**config.mk**
```make
export PLATFORM = asap7
export DESIGN_NAME = counter_cmd_seq
export DESIGN_NICKNAME = d
export VERILOG_FILES = /design/src/rtl/counter_cmd_seq.sv
export SDC_FILE = /design/constraint.sdc
export NUM_CORES = 1
export LEC_CHECK = 0
export BUFFER_PORTS_ARGS = -buffer_cell BUFx2_ASAP7_75t_R
export CAP_MARGIN = 5
export CORE_UTILIZATION = 40
export CORNER = TC
export CTS_CLUSTER_SIZE = 12
export DETAILED_ROUTE_END_ITERATION = 10
export SYNTH_ARGS = -nofsm -noshare
export SYNTH_HDL_FRONTEND = slang
export SYNTH_SLANG_ARGS = --single-unit
```
**constraint.sdc**
```tcl
# times in ps, capacitances in fF
create_clock -name clk -period 570 [get_ports clk]
set_input_delay 57 -clock clk [delete_from_list [all_inputs] [get_ports clk]]
set_output_delay 57 -clock clk [all_outputs]
set_load 5 [all_outputs]
```
**src/rtl/counter_cmd_seq.sv**
```systemverilog
// Command sequencer for the up/down loadable counter: expands LOAD/UP/DOWN/HOLD
// commands into cycle-exact load_n/ce/up_down/data_load control with done reporting.
module counter_cmd_seq #(
    parameter int WIDTH  = 4,
    parameter int STEP_W = 8
) (
    input  logic              clk,
    input  logic              rst,
    input  logic              cmd_valid,
    output logic              cmd_ready,
    input  logic [1:0]        cmd_op,
    input  logic [WIDTH-1:0]  cmd_data,
    input  logic [STEP_W-1:0] cmd_len,
    input  logic              cmd_sat,
    input  logic              zero,
    input  logic              max_count,
    output logic              load_n,
    output logic              ce,
    output logic              up_down,
    output logic [WIDTH-1:0]  data_load,
    output logic              busy,
    output logic              done,
    output logic [STEP_W-1:0] done_steps,
    output logic              sat_hit
);
    localparam logic [1:0] OP_LOAD = 2'b00;
    localparam logic [1:0] OP_UP   = 2'b01;
    localparam logic [1:0] OP_DOWN = 2'b10;
    localparam logic [1:0] OP_HOLD = 2'b11;

    typedef enum logic [1:0] {S_IDLE, S_LOAD, S_RUN, S_HOLD} state_t;

    state_t            state;
    logic [STEP_W-1:0] rem;
    logic [STEP_W-1:0] issued;
    logic              sat_q;
    logic              limit;

    // Limit is checked against the live flags so the saturating cycle never wraps.
    assign limit = sat_q && (up_down ? max_count : zero);

    always_comb begin
        cmd_ready = (state == S_IDLE) && !rst;
        busy      = (state != S_IDLE) && !rst;
        load_n    = (state != S_LOAD) || rst;
        ce        = (state == S_RUN) && !limit && !rst;
    end

    always_ff @(posedge clk) begin
        if (rst) begin
            state      <= S_IDLE;
            rem        <= '0;
            issued     <= '0;
            sat_q      <= 1'b0;
            up_down    <= 1'b0;
            data_load  <= '0;
            done       <= 1'b0;
            done_steps <= '0;
            sat_hit    <= 1'b0;
        end else begin
            done <= 1'b0;
            case (state)
                S_IDLE: begin
                    if (cmd_valid) begin
                        issued <= '0;
                        rem    <= cmd_len;
                        sat_q  <= cmd_sat && (cmd_op == OP_UP || cmd_op == OP_DOWN);
                        case (cmd_op)
                            OP_LOAD: begin
                                data_load <= cmd_data;
                                state     <= S_LOAD;
                            end
                            OP_UP, OP_DOWN: begin
                                up_down <= (cmd_op == OP_UP);
                                if (cmd_len == '0) begin
                                    done       <= 1'b1;
                                    done_steps <= '0;
                                    sat_hit    <= 1'b0;
                                end else begin
                                    state <= S_RUN;
                                end
                            end
                            OP_HOLD: begin
                                if (cmd_len == '0) begin
                                    done       <= 1'b1;
                                    done_steps <= '0;
                                    sat_hit    <= 1'b0;
                                end else begin
                                    state <= S_HOLD;
                                end
                            end
                            default: state <= S_IDLE;
                        endcase
                    end
                end
                S_LOAD: begin
                    state      <= S_IDLE;
                    done       <= 1'b1;
                    done_steps <= '0;
                    sat_hit    <= 1'b0;
                end
                S_RUN: begin
                    if (limit) begin
                        state      <= S_IDLE;
                        done       <= 1'b1;
                        done_steps <= issued;
                        sat_hit    <= 1'b1;
                    end else begin
                        issued <= issued + 1'b1;
                        rem    <= rem - 1'b1;
                        if (rem == STEP_W'(1)) begin
                            state      <= S_IDLE;
                            done       <= 1'b1;
                            done_steps <= issued + 1'b1;
                            sat_hit    <= 1'b0;
                        end
                    end
                end
                S_HOLD: begin
                    rem <= rem - 1'b1;
                    if (rem == STEP_W'(1)) begin
                        state      <= S_IDLE;
                        done       <= 1'b1;
                        done_steps <= '0;
                        sat_hit    <= 1'b0;
                    end
                end
                default: state <= S_IDLE;
            endcase
        end
    end
endmodule

```
# Word level (Yosys, flattened, before mapping)
# Index checks and enable logic that the tools add are counted.
dict set report totals {
  ff_bits 34
  in_bits 20
  output_inout_bits 19
  wordCells 86
}
dict set report classes {
  n_addsub 2
  n_eq_ne 16
  n_mux 33
  n_reduce_logical 26
}
# operator count
set op_table {}
lappend op_table {{2-to-1 mux 8 bit} 10}
lappend op_table {{one-hot mux 8 bit (4 select lines)} 1}
lappend op_table {{one-hot mux 8 bit (3 select lines)} 1}
lappend op_table {{AND reduction 3 bit} 6}
lappend op_table {{one-hot mux 8 bit (2 select lines)} 1}
lappend op_table {{2-to-1 mux 1 bit} 11}
lappend op_table {{2-to-1 mux 2 bit} 5}
lappend op_table {{adder 8 x 1 -> 8 bit (second input constant)} 1}
lappend op_table {{equality test 2 bit (second input constant)} 4}
lappend op_table {{equality test 8 x 1 -> 1 bit (second input constant)} 1}
lappend op_table {{logical NOT 8 bit} 1}
lappend op_table {{!= test 2 bit (second input constant)} 4}
lappend op_table {{one-hot mux 1 bit (4 select lines)} 2}
lappend op_table {{one-hot mux 2 bit (4 select lines)} 1}
lappend op_table {{subtractor 8 x 1 -> 8 bit (second input constant)} 1}
lappend op_table {{logical AND 1 bit} 6}
lappend op_table {{!= test 3 bit (second input constant)} 2}
lappend op_table {{one-hot mux 2 bit (3 select lines)} 1}
lappend op_table {{AND reduction 5 bit} 1}
lappend op_table {{equality test 2 x 1 -> 1 bit (second input constant)} 2}
lappend op_table {{logical NOT 2 bit} 2}
lappend op_table {{!= test 2 x 1 -> 1 bit (second input constant)} 2}
lappend op_table {{nonzero test 2 bit} 2}
lappend op_table {{!= test 3 x 2 -> 1 bit (second input constant)} 1}
lappend op_table {{other kinds (6)} 8}

# Longest topological paths before layout
# Gate-level depths: netlist of the first run.
dict set report logic_depth {
  word_depth 5
  depth_mapped 6
  mapped_depth_nobuf 5
}

# Worst setup path after synthesis of the first run
# No wires, ideal clock.
dict set report synth_timing {
  kind {flip-flop to flip-flop}
  start {register issued[1]}
  end {register done_steps[5]}
  setup_ps 20.1
  arrival_ps 245.0
  required_time_ps 549.9
  slack_ps 304.8
  stages_incl_launch_ff 6
  path_buffers 0
  period_less_slack_ps 265.2
  path_cell_list {DFFHQNx1 -> OR4x2 -> OR5x1 -> AOI21x1 -> AO221x1 -> OA211x2}
}
dict set report synth_between {
  elab_chain_cells 4
}
# item line_no
set synth_rtl {}
lappend synth_rtl {{start, declared} 35} ;# logic [STEP_W-1:0] issued;
lappend synth_rtl {{start signal, assigned} 109} ;# issued <= issued + 1'b1;
lappend synth_rtl {{adder 8 x 1 -> 8 bit} 114} ;# done_steps <= issued + 1'b1;
lappend synth_rtl {{2-to-1 mux 8 bit} 111} ;# if (rem == STEP_W'(1)) begin
lappend synth_rtl {{2-to-1 mux 8 bit} 103} ;# if (limit) begin
lappend synth_rtl {{one-hot mux 8 bit (4 select lines)} 62} ;# case (state)
lappend synth_rtl {{end signal, assigned} 106} ;# done_steps <= issued;
lappend synth_rtl {{end signal, assigned} 114}
lappend synth_rtl {{end, declared} 23} ;# output logic [STEP_W-1:0] done_steps,
# Every way passes these cells. The select of a mux whose other input is x is not followed.
# A chain may end at the register's enable or synchronous reset.

# Final worst setup path of the first run
dict set report layout_timing {
  start {register state[1]}
  end {output ce}
}
dict set report layout_between {
  elab_chain_cells 3
}
# item line_no
set layout_rtl {}
lappend layout_rtl {{start, declared} 33} ;# state_t state;
lappend layout_rtl {{start signal, assigned} 51} ;# state <= S_IDLE;
lappend layout_rtl {{start signal, assigned} 71} ;# state <= S_LOAD;
lappend layout_rtl {{start signal, assigned} 80} ;# state <= S_RUN;
lappend layout_rtl {{equality test 2 bit} 46} ;# ce = (state == S_RUN) && !limit && !rst;
lappend layout_rtl {{logical AND 1 bit (2 in series)} 46}
lappend layout_rtl {{end, declared} 18} ;# output logic ce,
# Every way passes these cells.

==> metrics.yaml, run 1 <==
synth_common_cells: "34 x DFFHQNx1, 30 x INVx1, 23 x AO21x1"
pre_cts_ws_ps: 252
slowest_stage: "INVx1"
tightest_slew_ps: 124
maxSlewViolCount: 0
status: "completed"
nNetsFinal: 319
fp.dieW_um: 11.1
rsz0062_at_grt: "false"
synth-warning-count: 1
setup_tns_ps: 0
clk_pin_slew_ps: 33
num_rows: 33
num_antenna_cells: 0
numCtsBuffers: 5
first_global_vias: 2308
cts_hold_buf: 0
postRouteAntennaNets: 0
critical_path_arrival_ps: 327
port_buffers: 38
core_um2: 80.4
synth_ff_type: "DFFHQNx1"
cts_tree: "built"
required_ps: 513
drt_iter0_markers: 68
synthArstFlopShare: 0
crit_fanout: 23
syn-num-nets: 290
netlist_area_um2: 32.8
syn_avg_cell_area_um2: 0.121
cts_resized: 0
final_util: 0.457
dp_hpwl_um: 510
htreeDepth: 2
first_pass_iters: 3
cts_setup_buffers: 0
clock_latency_ps: 55
clock_sinks: 34
cp_common_cell: "AND2x2"
viasPerCell: 6.90
slew-limit-headroom: 0.611
grt_pass1_wl_um: 1120
grt_overflow: 0
gp_congestion: 0.541
dp.cells: 358
whs_ps: 30.2
drc: 0
setup_viol: 0
holdCritPathClass: "primary input to flop"
grt_start_max_net_pins: 24
drt_wl_total_um: 689
area_delta_synth_final_pct: 11.9
synth.top_cells.by_area: "DFFHQNx1 30%, OA211x2 6.4%, AO21x1 6.1%"
ys_types: 37
end_kind: "output pin"
fp.dieH_um: 11.1
yosysMostFrequentCell: "DFFHQNx1"
timing.fmax_mhz: 2600
finalHoldViolCount: 0
wire_per_inst_um: 1.88
synth_top_area_frac: 0.302
num_vias: 2527
grtUsageTotal: 0.0706
cts_buffer_depth: 2
powerDensity_nw_per_um2: 6070
layout_setup_ws_ps: 186
dieArea_um2: 122
ys_seq_area_frac: 0.302
maxCapViolations: 0
cts_root_buf: "BUFx2"
synth_top_area_cell: "DFFHQNx1"
fin_crit_sh: 0.674
drive_gt1_frac: 0.383
crit_type: "flop to output pin"
start_util: 0.408
min_period_ps: 384
cp_num_buf_inv: 3
leakage_nw: 31.0
path_cells: "BUFx3 -> INVx1 -> AND2x2 -> OA21x2 -> AND2x2 -> BUFx2"
cp-start-kind: "flop"
clock_skew_ps: 5.31
crit_family: "buffers and inverters"
ir_drop_mv: 1.15
boundaryPins: 39
layout.cells.non_filler: 366
netlist_instances: 270
ys_ff_latch: 34
slowest_delay_ps: 58
==> layer usage <==
layer | wire length (um) | global-route usage
M4 | 57 | 0.0214
M5 | 24 | 0.0208
M2 | 300 | 0.177
M6 | 0 | 0
M3 | 307 | 0.127
M7 | 0 | 0
==> through the flow <==
step | area, um^2 | total power [mW]
2_1_floorplan | 32.8 | 0.171
3_3_place_gp | 36.0 | 0.182
3_5_place_dp | 36.0 | 0.182
4_1_cts | 36.7 | 0.223
5_1_grt | 36.7 | 0.230
6_report | 36.7 | 0.223
==> logic make-up after synthesis <==
kind of cell,Yosys count,synth area share
XOR/XNOR,3,0.0151
AND/OR/NAND/NOR,89,0.254
flip-flops,34,0.302
buffers and inverters,49,0.0930
AO/OA/AOI/OAI,95,0.335
==> power breakdown <==
part           switching [mW]  internal (mW)  leakage [nW]  total (mW)
clock                  0.0253         0.0184         0.750      0.0437
combinational          0.0502         0.0377          22.7      0.0879
sequential            0.00738         0.0835          7.58      0.0909
total                  0.0829          0.140          31.0       0.223
==> flip-flops by register name, indices dropped and copies added, names as in the netlist <==
name,cells
rem,8
state,2
sat_q,1
done_steps,8
up_down,1
done,1
sat_hit,1
issued,8
data_load,4
==> final timing paths <==
check | slack, ps | end | startpoint | cells past startpoint
min | 30 | data_load[3] | cmd_data[3] | 2
max reg2reg | 255 | rem[1] | up_down | 5
min reg2reg | 70 | rem[7] | rem[7] | 1
max | 186 | ce | state[1] | 6
==> cells in the final DEF (no fill, tap or decap), drive strengths merged, types with 2 or more instances in the layout <==
cell and instances:
NOR2 18, XNOR2 3, OR3 7, INV 31, AOI221 2, OA21 16
NAND2 14, OAI21 5, AND2 16, OR4 10, AO32 4, NAND3 2
OA211 18, OAI22 2, DFFHQN 34, AO22 6, AOI21 11, OR2 6
AND4 3, AND3 11, BUF 48, AOI211 3, AO21 23
==> area by class of cell <==
cell class              count  area [um^2]
clock buffers               8        0.714
fillers                   453         43.7
inverters                  31         1.37
multi-input cells         187         19.8
flip-flops and latches     34         9.91
well taps                  66         1.92
repair buffers             40         2.95
(Power assumes the default switching activity.)
==> inputs of run 2 (changes only) <==
clock period = 355 ps   (was 570 ps; I/O delays follow)
==> metrics.yaml, run 2 (same netlist as run 1, synthesis figures left out) <==
fp.dieW_um: 11.1  # unchanged
min_period_ps: 329
fp.dieH_um: 11.1  # unchanged
holdCritPathClass: "primary input to flop"
required_ps: 320  # -194 ps
numCtsBuffers: 5  # unchanged
maxSlewViolCount: 0  # unchanged
wire_per_inst_um: 1.84  # -2.3%
dp_hpwl_um: 514  # +0.74%
drt_wl_total_um: 679  # -1.5%
area_delta_synth_final_pct: 12.9
hold-path-cell-count: 2  # unchanged
clock_skew_ps: 4.53  # -0.777 ps
boundaryPins: 39  # unchanged
gp_congestion: 0.540  # -0.17%
fillers: 433  # -4.4%
postRouteAntennaNets: 0  # unchanged
largestRegisters: "done_steps x8, issued x8, rem x8"
clk_pin_slew_ps: 33  # about the same
regArea_um2: 9.91  # unchanged
tightest_slew_ps: 125  # +0.627 ps
slew-limit-headroom: 0.609  # -0.00196
num_vias: 2503  # -0.95%
drt_iter0_markers: 44  # -35%
cts_buffer_depth: 2  # unchanged
cts_setup_buffers: 0  # unchanged
mostFrequentLayoutCell: "BUFx2"
hold_path_end: "data_load[3]"
setup_viol: 0  # unchanged
rsz0062_at_grt: "false"
cts_tree: "built"
num_rows: 33  # unchanged
p_total_mw: 0.359  # +61%
finalHoldViolCount: 0  # unchanged
crit_fanout: 12  # -48%
first_global_vias: 2333  # +1.1%
ir_drop_mv: 1.90  # +65%
status: "completed"
dieArea_um2: 122  # unchanged
first_pass_iters: 3  # unchanged
multi_input_area_um2: 19.8  # unchanged
port_buffers: 38  # unchanged
grt_start_max_net_pins: 23  # -4.2%
fin_crit_sh: 0.926
rr_startpoint: "issued[0]"
crit_type: "flop to output pin"
drc: 0  # unchanged
regToRegEndpoint: "done_steps[5]"
htreeDepth: 2  # unchanged
cts_resized: 0  # unchanged
reg2reg_setup_slack_ps: 68  # -187 ps
viasPerCell: 6.78  # -1.8%
num_antenna_cells: 0  # unchanged
clock_sinks: 34  # unchanged
final_util: 0.461  # +0.00399
cp-start-kind: "flop"
min_from: "cmd_data[3]"
powerDensity_nw_per_um2: 9700  # +60%
core_um2: 80.4  # unchanged
dp.cells: 361  # +0.84%
leakage_nw: 31.5  # +1.7%
grt_pass1_wl_um: 1100  # -2.0%
end_kind: "output pin"
critical_path_arrival_ps: 293  # -34 ps
timing.fmax_mhz: 3040
layout.cells.non_filler: 369  # +0.82%
grt_overflow: 0  # unchanged
grtUsageTotal: 0.0693  # -0.00132
drive_gt1_frac: 0.389  # +0.00611
final_cell_mix: "43 x BUFx2, 34 x DFFHQNx1, 30 x INVx1"
setup_tns_ps: 0  # unchanged
start_util: 0.408  # unchanged
nNetsFinal: 322  # +0.94%
ff2ff_path_depth: 5  # unchanged
maxCapViolations: 0  # unchanged
cts_root_buf: "BUFx2"
cts_hold_buf: 0  # unchanged
clock_latency_ps: 53  # -2 ps
==> run 2: worst max path at each step <==
stage	startpoint	end	slack, ps	depth (start not counted)
floorplan	issued[1]	done_steps[5]	90	5
global placement	issued[0]	done_steps[5]	76	5
detailed placement	issued[0]	done_steps[5]	72	5
CTS	state[1]	ce	27	5
global route	state[1]	ce	14	5
finish	state[1]	ce	26	5
==> run 2: through the flow <==
step           cell area [um^2]  hold slack [ps]  setup slack, ps
2_1_floorplan              32.8             50.4             89.8
4_1_cts                    37.0             8.58             26.8
6_report                   37.0             9.15             26.4
3_5_place_dp               36.3             66.8             72.3
5_1_grt                    37.0             5.80             14.0
3_3_place_gp               36.3             68.0             76.2
==> run 2: worst max-delay path, stage by stage, from the launching register on <==
cell	delay, ps
DFFHQNx1	62
INVx1	53
AND2x2	43
OA21x2	31
AND2x2	23
BUFx2	27
==> run 2: where the power goes <==
group          internal (mW)  switching, mW  leakage, nW
Sequential             0.134         0.0120         7.58
Clock                 0.0296         0.0400        0.750
Combinational         0.0619         0.0812         23.2
==> run 2: area by class of cell <==
type | instances | share of cell area
Sequential cell | 34 | 0.268
Timing Repair Buffer | 43 | 0.0883
Tap cell | 66 | 0.0520
Multi-Input combinational cell | 187 | 0.535
Clock buffer | 8 | 0.0193
Inverter | 31 | 0.0370
==> run 2: routing by layer <==
metal	track usage	up-vias	wire length [um]
M7	0	-	0
M3	0.132	120	308
M4	0.0223	23	50
M6	0	0	0
M2	0.165	1341	300
M5	0.0177	0	19
M1	-	1019	-
